<file path="src/rtl/drm_sfifo_ctrl.sv">
// -----------------------------------------------------------------------------
// drm_sfifo_ctrl
//
// Controller for a synchronous FIFO backed by an external simple dual-port RAM.
// The RAM has a one-cycle read latency and no output register. A small
// two-entry output buffer hides that latency. With in_valid and out_ready both
// held high, one word moves in and one word moves out on every clock.
//
// Data path:
//   write stream -> RAM (write port) -> RAM (read port) -> 2-entry buffer
//                -> read stream
//
// Ports:
//   clk          single clock; all state updates on the rising edge
//   rst          synchronous active-high reset
//   in_data      write-stream word
//   in_valid     write-stream valid
//   in_ready     write-stream ready (RAM not full, not in reset)
//   out_data     read-stream word (head of output buffer; 0 during reset)
//   out_valid    read-stream valid (output buffer non-empty)
//   out_ready    read-stream ready
//   count        total words held: RAM + in-flight read + output buffer
//   ram_wr_en    RAM write enable (high exactly on an accepted push)
//   ram_wr_addr  RAM write address
//   ram_wr_data  RAM write data
//   ram_rd_addr  RAM read address, sampled by the RAM every cycle
//   ram_rd_data  RAM read data, valid one cycle after the address
// -----------------------------------------------------------------------------
module drm_sfifo_ctrl #(
  parameter int ADDR_WIDTH = 12,
  parameter int DATA_WIDTH = 32
) (
  input  logic                  clk,
  input  logic                  rst,
  input  logic [DATA_WIDTH-1:0] in_data,
  input  logic                  in_valid,
  output logic                  in_ready,
  output logic [DATA_WIDTH-1:0] out_data,
  output logic                  out_valid,
  input  logic                  out_ready,
  output logic [ADDR_WIDTH:0]   count,
  output logic                  ram_wr_en,
  output logic [ADDR_WIDTH-1:0] ram_wr_addr,
  output logic [DATA_WIDTH-1:0] ram_wr_data,
  output logic [ADDR_WIDTH-1:0] ram_rd_addr,
  input  logic [DATA_WIDTH-1:0] ram_rd_data
);

  localparam int PTR_W = ADDR_WIDTH + 1;
  // One extra pointer bit tells a full RAM apart from an empty one.
  localparam logic [PTR_W-1:0] DEPTH = {1'b1, {ADDR_WIDTH{1'b0}}};

  // Pointer state (modulo 2**PTR_W).
  logic [PTR_W-1:0]      wr_ptr;
  logic [PTR_W-1:0]      rd_ptr;
  logic [PTR_W-1:0]      ram_used;

  // A RAM read was issued last cycle; its data is on ram_rd_data now.
  logic                  inflight;

  // Two-entry output buffer. head_q is always the oldest word.
  logic [1:0]            buf_cnt;
  logic [DATA_WIDTH-1:0] head_q;
  logic [DATA_WIDTH-1:0] tail_q;

  logic                  push;
  logic                  pop;
  logic                  fetch;
  logic [2:0]            occ_next;

  // ---------------------------------------------------------------------------
  // Combinational control
  // ---------------------------------------------------------------------------
  // NOTE: every output of this block is assigned on every path, so no latch is
  // inferred.
  always_comb begin
    // ram_used comes only from registered pointers. A push in this cycle does
    // not show up until next cycle. So a fetch can never read the address that
    // is being written at this same edge.
    ram_used    = wr_ptr - rd_ptr;

    in_ready    = !rst && (ram_used != DEPTH);
    push        = in_valid && in_ready;

    ram_wr_en   = push;
    ram_wr_addr = wr_ptr[ADDR_WIDTH-1:0];
    ram_wr_data = in_data;
    ram_rd_addr = rd_ptr[ADDR_WIDTH-1:0];

    out_valid   = !rst && (buf_cnt != 2'd0);
    out_data    = rst ? '0 : head_q;
    pop         = out_valid && out_ready;

    // Buffer occupancy after this edge, counting the in-flight word. A new
    // fetch is issued only if its data is sure to find a free slot.
    occ_next    = {1'b0, buf_cnt} + {2'b00, inflight} - {2'b00, pop};
    fetch       = !rst && (ram_used != '0) && (occ_next < 3'd2);

    count       = rst ? '0
                      : ram_used + PTR_W'(inflight) + PTR_W'(buf_cnt);
  end

  // ---------------------------------------------------------------------------
  // State registers
  // ---------------------------------------------------------------------------
  // NOTE: sequential state uses non-blocking assignments only. Every register
  // then samples the values from before the edge, whatever the statement order.
  always_ff @(posedge clk) begin
    if (rst) begin
      wr_ptr   <= '0;
      rd_ptr   <= '0;
      inflight <= 1'b0;
      buf_cnt  <= 2'd0;
      // NOTE: the two buffer words are cleared too (only two registers, so it
      // is cheap). The RAM array is external and never cleared: the pointers
      // alone decide which RAM words are valid.
      head_q   <= '0;
      tail_q   <= '0;
    end else begin
      if (push) begin
        wr_ptr <= wr_ptr + PTR_W'(1);
      end
      if (fetch) begin
        rd_ptr <= rd_ptr + PTR_W'(1);
      end
      inflight <= fetch;

      unique case ({inflight, pop})
        2'b10: begin
          // Capture only: append at the tail.
          if (buf_cnt == 2'd0) begin
            head_q <= ram_rd_data;
          end else begin
            tail_q <= ram_rd_data;
          end
          buf_cnt <= buf_cnt + 2'd1;
        end
        2'b01: begin
          // Pop only: shift the tail word up to the head.
          head_q  <= tail_q;
          buf_cnt <= buf_cnt - 2'd1;
        end
        2'b11: begin
          // Capture and pop together: occupancy stays the same and order is
          // kept.
          if (buf_cnt == 2'd1) begin
            head_q <= ram_rd_data;
          end else begin
            head_q <= tail_q;
            tail_q <= ram_rd_data;
          end
        end
        default: begin
        end
      endcase
    end
  end

endmodule
</file>
<file path="config.mk">
export PLATFORM = asap7
export DESIGN_NAME = drm_sfifo_ctrl
export DESIGN_NICKNAME = d
export VERILOG_FILES = /design/src/rtl/drm_sfifo_ctrl.sv
export SDC_FILE = /design/constraint.sdc
export NUM_CORES = 1
export LEC_CHECK = 0
export ABC_CLOCK_PERIOD_IN_PS = 755
export BUFFER_PORTS_ARGS = -buffer_cell BUFx4_ASAP7_75t_R
export CORE_AREA = 0.5 0.5 17.9 18.1
export CORNER = TC
export CTS_BUF_LIST = BUFx2_ASAP7_75t_R
export DETAILED_ROUTE_END_ITERATION = 8
export DIE_AREA = 0 0 18.4 18.6
export PLACE_DENSITY = 0.53
export SLEW_MARGIN = 20
export SYNTH_ARGS = -nofsm -noshare
export SYNTH_HDL_FRONTEND = slang
export SYNTH_SLANG_ARGS = --single-unit
export TNS_END_PERCENT = 20
</file>
<file path="constraint.sdc">
# times in ps, capacitances in fF
create_clock -name clk -period 755 [get_ports clk]
set_input_delay 188.75 -clock clk [delete_from_list [all_inputs] [get_ports clk]]
set_output_delay 188.75 -clock clk [all_outputs]
set_load 2 [all_outputs]
</file>
==> results of run 1 <==
## sequential cells by signal, summed over array words and instances, names as in the netlist
register,count
rd_ptr,13
buf_cnt,2
inflight,1
head_q,32
tail_q,32
wr_ptr,13
## final timing paths
kind | endpoint | slack, ps | start
max reg2reg | wr_ptr[0] | 254 | wr_ptr[1]
min | wr_ptr[10] | 57 | wr_ptr[10]
max | count[11] | 25 | rd_ptr[0]
min reg2reg | wr_ptr[10] | 57 | wr_ptr[10]
## repair_timing
action / CTS / global route
gates resized for setup: 1 / 1
setup buffers: 5 / 4
hold endpoints to repair: 0 / 0
pin swaps: 2 / 7
endpoints found under the setup margin: 3 / 4
hold buffers: 0 / 0
## power groups by stage
stage | clock network, mW | logic [mW] | registers [mW]
floorplan | 0 | 0.0897 | 0.177
global placement | 0 | 0.106 | 0.178
detailed placement | 0 | 0.105 | 0.178
CTS | 0.0813 | 0.107 | 0.170
global route | 0.0856 | 0.112 | 0.171
finish | 0.0776 | 0.106 | 0.170
## kinds of logic (layout without fill, tap and decap cells)
| group | Yosys count | in the layout | share of synthesized area |
|---|---|---|---|
| simple gates | 273 | 273 | 0.2795 |
| compound gates | 172 | 172 | 0.2276 |
| buf+inv | 143 | 173 | 0.1150 |
| flops | 93 | 93 | 0.3033 |
| xor+xnor | 31 | 31 | 0.05609 |
| fa+ha+maj | 11 | 11 | 0.01859 |
## layer usage
| layer | GRT usage | wire, µm | vias up |
|---|---|---|---|
| M1 | - | - | 2468 |
| M2 | 0.1529 | 791 | 3350 |
| M3 | 0.1283 | 882 | 238 |
| M4 | 0.02299 | 128 | 98 |
| M5 | 0.01383 | 38 | 18 |
| M6 | 0.001518 | 1 | 0 |
| M7 | 0 | 0 | - |
## per-stage QoR
step	setup slack, ps	power (mW)	setup TNS, ps
global placement	56.58	0.2832	0
global route	-0.1774	0.3690	-0.1774
floorplan	102.1	0.2663	0
CTS	1.108	0.3586	0
detailed placement	56.05	0.2829	0
finish	25.27	0.3544	0
## cells in the final DEF, fill, tap and decap left out, types with 3 or more instances in the layout
cell,n
AOI211x1,4
NAND2x1,92
AND3x1,10
AO31x2,3
AND3x2,8
OR4x1,12
OA21x2,39
OA211x2,73
INVx2,5
BUFx2,9
OAI21x1,11
AND4x1,7
XNOR2x2,20
XOR2x2,8
BUFx3,15
AND2x2,31
AOI21x1,4
MAJx2,8
AO21x1,20
BUFx4,106
INVx1,27
OR3x1,12
NOR2x1,78
AND5x1,5
OR2x2,7
FAx1,3
AOI221x1,3
AO22x1,4
XNOR2x1,3
OR5x1,8
DFFHQNx1,92
AO221x1,4
## worst max-delay path: stages, from the launching register on
cell and delay [ps]:
DFFHQNx1 64, INVx1 15, AND2x2 25, FAx1 31, XNOR2x2 46, XNOR2x2 30, OR2x2 27, OR5x1 53
OR5x1 63, OR3x1 35, XOR2x2 33, AND2x2 19, BUFx4 25
## layout make-up
cell class | instances | area share
Clock buffer | 9 | 0.006636
Tap cell | 130 | 0.03834
Sequential cell | 93 | 0.2744
Timing Repair Buffer | 124 | 0.1268
Multi-Input combinational cell | 487 | 0.5263
Inverter | 33 | 0.01593
Clock inverter | 7 | 0.01150
==> flow_summary.ini, run 1 <==
[route]
dr.pass1.iters = 4
post_drt_wl_per_cell_um = 2.085
final_antenna_net_count = 0
drt_wl_total_mm = 1.841
drc = 0
vias = 6172
first_iter_violations = 124
via_per_inst = 6.990

[critical_path]
critPathKind = register to output pin
cp.arrival_ps = 541
cp-start-kind = register
reg2reg_depth = 10
path_max_fanout = 4
worst_ep_required_time_ps = 566
cp-end-kind = output pin

[timing]
max_freq_ghz = 1.370
fin_crit_sh = 0.9665
worst_slew_pin_slew_ps = 154.1
whs_ps = 57.47
drv_slew = 0
setup_viol = 0
relSlewSlack = 0.5184
hold_viol_final = 0
period_minus_slack_ps = 729.7
finalClockSkew_ps = 8.213

[yosys]
synth_cell_types = 44
syn-instance-count = 723
async_reset_ff_frac = 0
avgSynthCellArea_um2 = 0.1237
synth_area_um2 = 89.42
synth_seq_cells = 93
synth_top_area_share = 0.3033
ys_seq_area_frac = 0.3033
ys.flop_type = DFFHQNx1
ys_top_cells_by_count = BUFx2, DFFHQNx1, NAND2x1
yosysMostFrequentCell = BUFx2
synth_top_cell_by_area = DFFHQNx1
synth_area_leaders = DFFHQNx1, OA211x2, NAND2x1
yosys_warnings = 1
synth_nets = 794

[pwr]
comb_power_share = 0.300
leakage_nw = 97.79
p_seq_frac = 0.481
peakVddDrop_v = 0.0007584
power_density_nw_per_um2 = 3584
clkPwrFrac = 0.219
swShare = 0.3352
p_int_mw = 0.2355
switching_power_mw = 0.1188

[floorplanning]
die_h_um = 18.60
dieArea_um2 = 342.2
boundaryPins = 172
start_util = 0.2939
fp.coreArea_um2 = 304.2
fp-row-count = 65
die_x_um = 18.40

[finish]
areaGrowthSynthToFinish_pct = 10.57
finalNonFillerCells = 883
multiInputGateArea_um2 = 52.04
final_util = 0.3250
design_area_um2 = 98.87
drive_gt1_frac = 0.4675
ff_latch_area_um2 = 27.13
nFillCells = 1422
antenna_cells = 0
layout.nets = 819

[hold_path]
min_path_type = register to register
hold_depth = 1

[cts]
clkSlewWorstSetupHoldPaths_ps = 56
cts_buffers = 9
clock_path_buffers = 2
htreeDepth = 3
root_buffer = BUFx2
cts_tree = built
insertion_delay_ps = 74
clock_sinks = 93

[grt]
grt_max_degree = 65
grt_use_total = 0.06552
overflow = 0
grt_pass1_vias = 5684
grt_pass1_wl_mm = 2.868

[flow_run]
cap_violations = 0

[placed_design]
gp_congestion = 0.5272
io_buffer_count = 107
placed_cells = 858
dp_hpwl_mm = 1.282
placed_cell_area_um2 = 96.26

[status]
status = completed
Power figures use the tool's default switching activity.
==> run 2, diff against run 1 <==
--- a/config.mk
+++ b/config.mk
@@ -6,13 +6,13 @@
 export NUM_CORES = 1
 export LEC_CHECK = 0
 export ABC_CLOCK_PERIOD_IN_PS = 755
-export BUFFER_PORTS_ARGS = -buffer_cell BUFx4_ASAP7_75t_R
 export CORE_AREA = 0.5 0.5 17.9 18.1
 export CORNER = TC
 export CTS_BUF_LIST = BUFx2_ASAP7_75t_R
 export DETAILED_ROUTE_END_ITERATION = 8
 export DIE_AREA = 0 0 18.4 18.6
-export PLACE_DENSITY = 0.53
+export DONT_BUFFER_PORTS = 1
+export PLACE_DENSITY = 0.48
 export SLEW_MARGIN = 20
 export SYNTH_ARGS = -nofsm -noshare
 export SYNTH_HDL_FRONTEND = slang
==> flow_summary.ini, run 2 (same netlist as run 1, synthesis figures left out) <==
[cts]
hold_buffers = 0
insertion_delay_ps = 74
cts_buffers = 9
root_buffer = BUFx2
htreeDepth = 3
cts_tree = built
clock_sinks = 93
clkSlewWorstSetupHoldPaths_ps = 55
clock_path_buffers = 2

[critical_path]
path_max_fanout = 3
cp-end-kind = output pin
worst_ep_required_time_ps = 566
critPathKind = register to output pin
cp.arrival_ps = 542
cp-start-kind = register

[pwr]
power_density_nw_per_um2 = 3832
peakVddDrop_v = 0.0007619
leakage_nw = 78.08
power.total_mw = 0.3341

[status]
status = completed

[finish]
drive_gt1_frac = 0.3725
largestRegisters = head_q (32), tail_q (32)
antenna_cells = 0
nFillCells = 1326
ff_latch_area_um2 = 27.13
layout.nets = 705
most-common-layout-cells = NAND2x1, DFFHQNx1, NOR2x1, OA211x2, OA21x2
areaGrowthSynthToFinish_pct = -2.511
multiInputGateArea_um2 = 52.04

[grt]
use_m3 = 0.1195
grt_pass1_vias = 5336
grt_pass1_wl_mm = 2.769
overflow = 0
grt_max_degree = 79
grt_use_total = 0.06300
use_m4 = 0.02708
m2_usage = 0.1403
busiest_layer = M2

[timing]
rsz0062_at_grt = no
setup_viol = 0
drv_slew = 0
worst_slack_ps = 24.72
max_freq_ghz = 1.369
setup-tns-final_ps = 0
hold_viol_final = 0
period_minus_slack_ps = 730.3
fin_crit_sh = 0.9673
worst_slew_pin_slew_ps = 222.7
relSlewSlack = 0.3040
finalClockSkew_ps = 8.635

[route]
post_drt_wl_per_cell_um = 2.294
drc = 0
dr.pass1.iters = 3
wl_m3_um = 810
drt_wl_total_mm = 1.764
via_per_inst = 7.558
vias = 5812
wirelength_m2_um = 704
final_antenna_net_count = 0
m4WireLength_um = 169
first_iter_violations = 180

[placed_design]
dp_hpwl_mm = 1.241
gp_congestion = 0.5278
place_ws_ps = 63.99
io_buffer_count = 0

[floorplanning]
fp-row-count = 65
start_util = 0.2939
die_x_um = 18.40
dieArea_um2 = 342.2
die_h_um = 18.60
fp.coreArea_um2 = 304.2
boundaryPins = 172

[flow_run]
cap_violations = 0

[hold_path]
min_path_type = register to register
[run 2: cell count changes in the layout (fill, tap and decap cells not counted), sizes merged]
cell     before  now
BUF         133   19
CKINVDC       2    1
INV          38   39
[run 2: per-stage QoR]
stage,util,std cells,area (µm²),hold WS [ps]
after floorplan,-,723,89.42,57.64
after global placement,0.2804,750,85.31,60.89
after detailed placement,0.2804,750,85.31,61.00
after CTS,0.2866,769,87.17,59.14
after global routing,0.2866,769,87.17,63.98
final,0.2866,769,87.17,58.09
[run 2: worst max-delay path, stage by stage, from the launching register on]
cell      delay, ps
DFFHQNx1         65
INVx1            23
AND2x2           30
FAx1             35
XNOR2x2          36
XNOR2x2          38
OR2x2            28
OR5x1            60
OR5x1            59
OR4x1            46
XNOR2x1          22
AND2x2           23
[run 2: final timing paths]
path                   start         end  slack, ps  cells after the start
setup / recovery   rd_ptr[0]   count[12]         25                     11
hold / removal    wr_ptr[10]  wr_ptr[10]         58                      1
setup reg to reg   wr_ptr[1]   wr_ptr[6]        249                     10
hold reg to reg   wr_ptr[10]  wr_ptr[10]         58                      1
[run 2: report_power, final]
group | total (mW) | internal (mW) | switching (mW)
combinational | 0.0869 | 0.0424 | 0.0444
clock | 0.0765 | 0.0184 | 0.0581
sequential | 0.171 | 0.161 | 0.00971
total | 0.334 | 0.222 | 0.112
[run 2: layout make-up]
| class | count | share of cell area |
|---|---|---|
| clock buffers | 9 | 0.007526 |
| multi-input cells | 487 | 0.5969 |
| clock inverters | 7 | 0.01070 |
| repair buffers | 10 | 0.01204 |
| flip-flops and latches | 93 | 0.3113 |
| inverters | 33 | 0.01806 |
| well taps | 130 | 0.04349 |
[run 2: timing repair]
action / CTS / global route
endpoints found under the setup margin: 2 / 3
setup buffers: 3 / 0
pin swaps: 2 / 1
resized for setup: 1 / 0
[run 2: routing by layer]
layer  vias up  share of wire
M5          24          0.044
M1        2240              -
M3         294           0.46
M2        3155           0.40
M4          99          0.096
M6           0         0.0011
M7           -              0
==> run 3, diff against run 2 <==
--- a/config.mk
+++ b/config.mk
@@ -5,7 +5,7 @@
 export SDC_FILE = /design/constraint.sdc
 export NUM_CORES = 1
 export LEC_CHECK = 0
-export ABC_CLOCK_PERIOD_IN_PS = 755
+export ABC_CLOCK_PERIOD_IN_PS = 870
 export CORE_AREA = 0.5 0.5 17.9 18.1
 export CORNER = TC
 export CTS_BUF_LIST = BUFx2_ASAP7_75t_R
@@ -13,6 +13,7 @@
 export DIE_AREA = 0 0 18.4 18.6
 export DONT_BUFFER_PORTS = 1
 export PLACE_DENSITY = 0.48
+export SETUP_SLACK_MARGIN = 10.0
 export SLEW_MARGIN = 20
 export SYNTH_ARGS = -nofsm -noshare
 export SYNTH_HDL_FRONTEND = slang
==> constraint.sdc (replaced) <==
# times in ps, capacitances in fF
create_clock -name clk -period 870 [get_ports clk]
set_input_delay 217.5 -clock clk [delete_from_list [all_inputs] [get_ports clk]]
set_output_delay 217.5 -clock clk [all_outputs]
set_load 2 [all_outputs]
==> flow_summary.ini, run 3 (same netlist as run 1, synthesis figures left out) <==
[floorplanning]
start_util = 0.2939
boundaryPins = 172
die_x_um = 18.40
fp.coreArea_um2 = 304.2
fp-row-count = 65
die_h_um = 18.60
dieArea_um2 = 342.2

[timing]
setup_viol = 0
max_freq_ghz = 1.237
drv_slew = 0
finalClockSkew_ps = 8.433
rsz0062_at_grt = no
worst_slack_ps = 61.62
relSlewSlack = 0.3959
hold_viol_final = 0
fin_crit_sh = 0.9292
period_minus_slack_ps = 808.4
setup-tns-final_ps = 0
worst_slew_pin_slew_ps = 193.3

[critical_path]
path_max_fanout = 7
cp-start-kind = register
worst_ep_required_time_ps = 653
cp-end-kind = output pin
cp.arrival_ps = 591
critPathKind = register to output pin

[pwr]
power.total_mw = 0.2861
power_density_nw_per_um2 = 3301
peakVddDrop_v = 0.0006586
leakage_nw = 77.15

[route]
via_per_inst = 7.583
post_drt_wl_per_cell_um = 2.356
final_antenna_net_count = 0
dr.pass1.iters = 4
first_iter_violations = 103
drt_wl_total_mm = 1.802
drc = 0
vias = 5801

[placed_design]
placed_cell_area_um2 = 85.22
gp_congestion = 0.5265
place_ws_ps = 148.4
dp_hpwl_mm = 1.260
io_buffer_count = 0

[finish]
largestRegisters = head_q (32), tail_q (32)
areaGrowthSynthToFinish_pct = -3.049
final_common_cell = DFFHQNx1
antenna_cells = 0
nFillCells = 1372
design_area_um2 = 86.69
most-common-layout-cells = DFFHQNx1, NAND2x1, NOR2x1, OA211x2, OA21x2
layout.nets = 701
drive_gt1_frac = 0.3669

[cts]
cts_tree = built
hold_buffers = 0
cts_setup_buffers = 0
clkSlewWorstSetupHoldPaths_ps = 52
root_buffer = BUFx2
clock_path_buffers = 2
cts_buffers = 9
insertion_delay_ps = 74
htreeDepth = 3
cts-resized-gates = 0
clock_sinks = 93

[grt]
grt_max_degree = 65
overflow = 0
grt_pass1_vias = 5481
grt_pass1_wl_mm = 2.815
grt_use_total = 0.06413

[hold_path]
min_path_type = register to register

[status]
status = completed

[flow_run]
cap_violations = 0
-- run 3: changes by cell type in the layout (fill, tap and decap cells not counted) --
cell	change
BUFx3	-4
INVx4	+2
INVx5	-2
CKINVDCx5p33	+1
CKINVDCx6p67	-1
DFFHQNx1	+1
DFFHQNx2	-1
INVx2	+1
INVx6	-1
-- run 3: layout make-up --
cell class | instances | area [µm²] | share of cell area
clock inverters | 7 | 0.8165 | 0.009418
clock buffers | 9 | 0.6561 | 0.007568
inverters | 33 | 1.575 | 0.01816
flip-flops and latches | 93 | 27.12 | 0.3128
repair buffers | 6 | 0.6998 | 0.008073
well taps | 130 | 3.791 | 0.04373
multi-input cells | 487 | 52.04 | 0.6002
-- run 3: critical path: stages (launching register included) --
cell and delay (ps):
DFFHQNx1 82, INVx1 31, AND2x2 31, FAx1 62
FAx1 43, OR2x2 35, OR5x1 60, OR5x1 74
OR3x1 40, XOR2x2 35, AND2x2 23
-- run 3: worst paths after layout --
path / cells after the start / from / end / slack [ps]
max: 10 / rd_ptr[0] / count[11] / 62
min: 1 / wr_ptr[10] / wr_ptr[10] / 58
max reg2reg: 9 / wr_ptr[1] / rd_ptr[8] / 368
min reg2reg: 1 / wr_ptr[10] / wr_ptr[10] / 58
-- run 3: per-layer routing --
| metal | GRT usage | vias up | routed length [µm] | part of all wire |
|---|---|---|---|---|
| M1 | - | 2232 | - | - |
| M2 | 0.1384 | 3129 | 707 | 0.39 |
| M3 | 0.1251 | 310 | 833 | 0.46 |
| M4 | 0.02993 | 106 | 185 | 0.10 |
| M5 | 0.01888 | 24 | 73 | 0.041 |
| M6 | 0.002087 | 0 | 2 | 0.0011 |
| M7 | 0 | - | 0 | 0 |
-- run 3: metrics by stage --
step,std cells,util,hold WS (ps)
finish,765,0.2850,57.93
CTS,765,0.2850,59.41
global route,765,0.2850,63.10
detailed placement,749,0.2801,60.80
global placement,749,0.2801,60.33
floorplan,723,-,57.64
-- run 3: where the power goes --
group	internal (mW)	switching [mW]
combinational	0.0367	0.0383
sequential	0.140	0.00882
clock	0.0147	0.0479
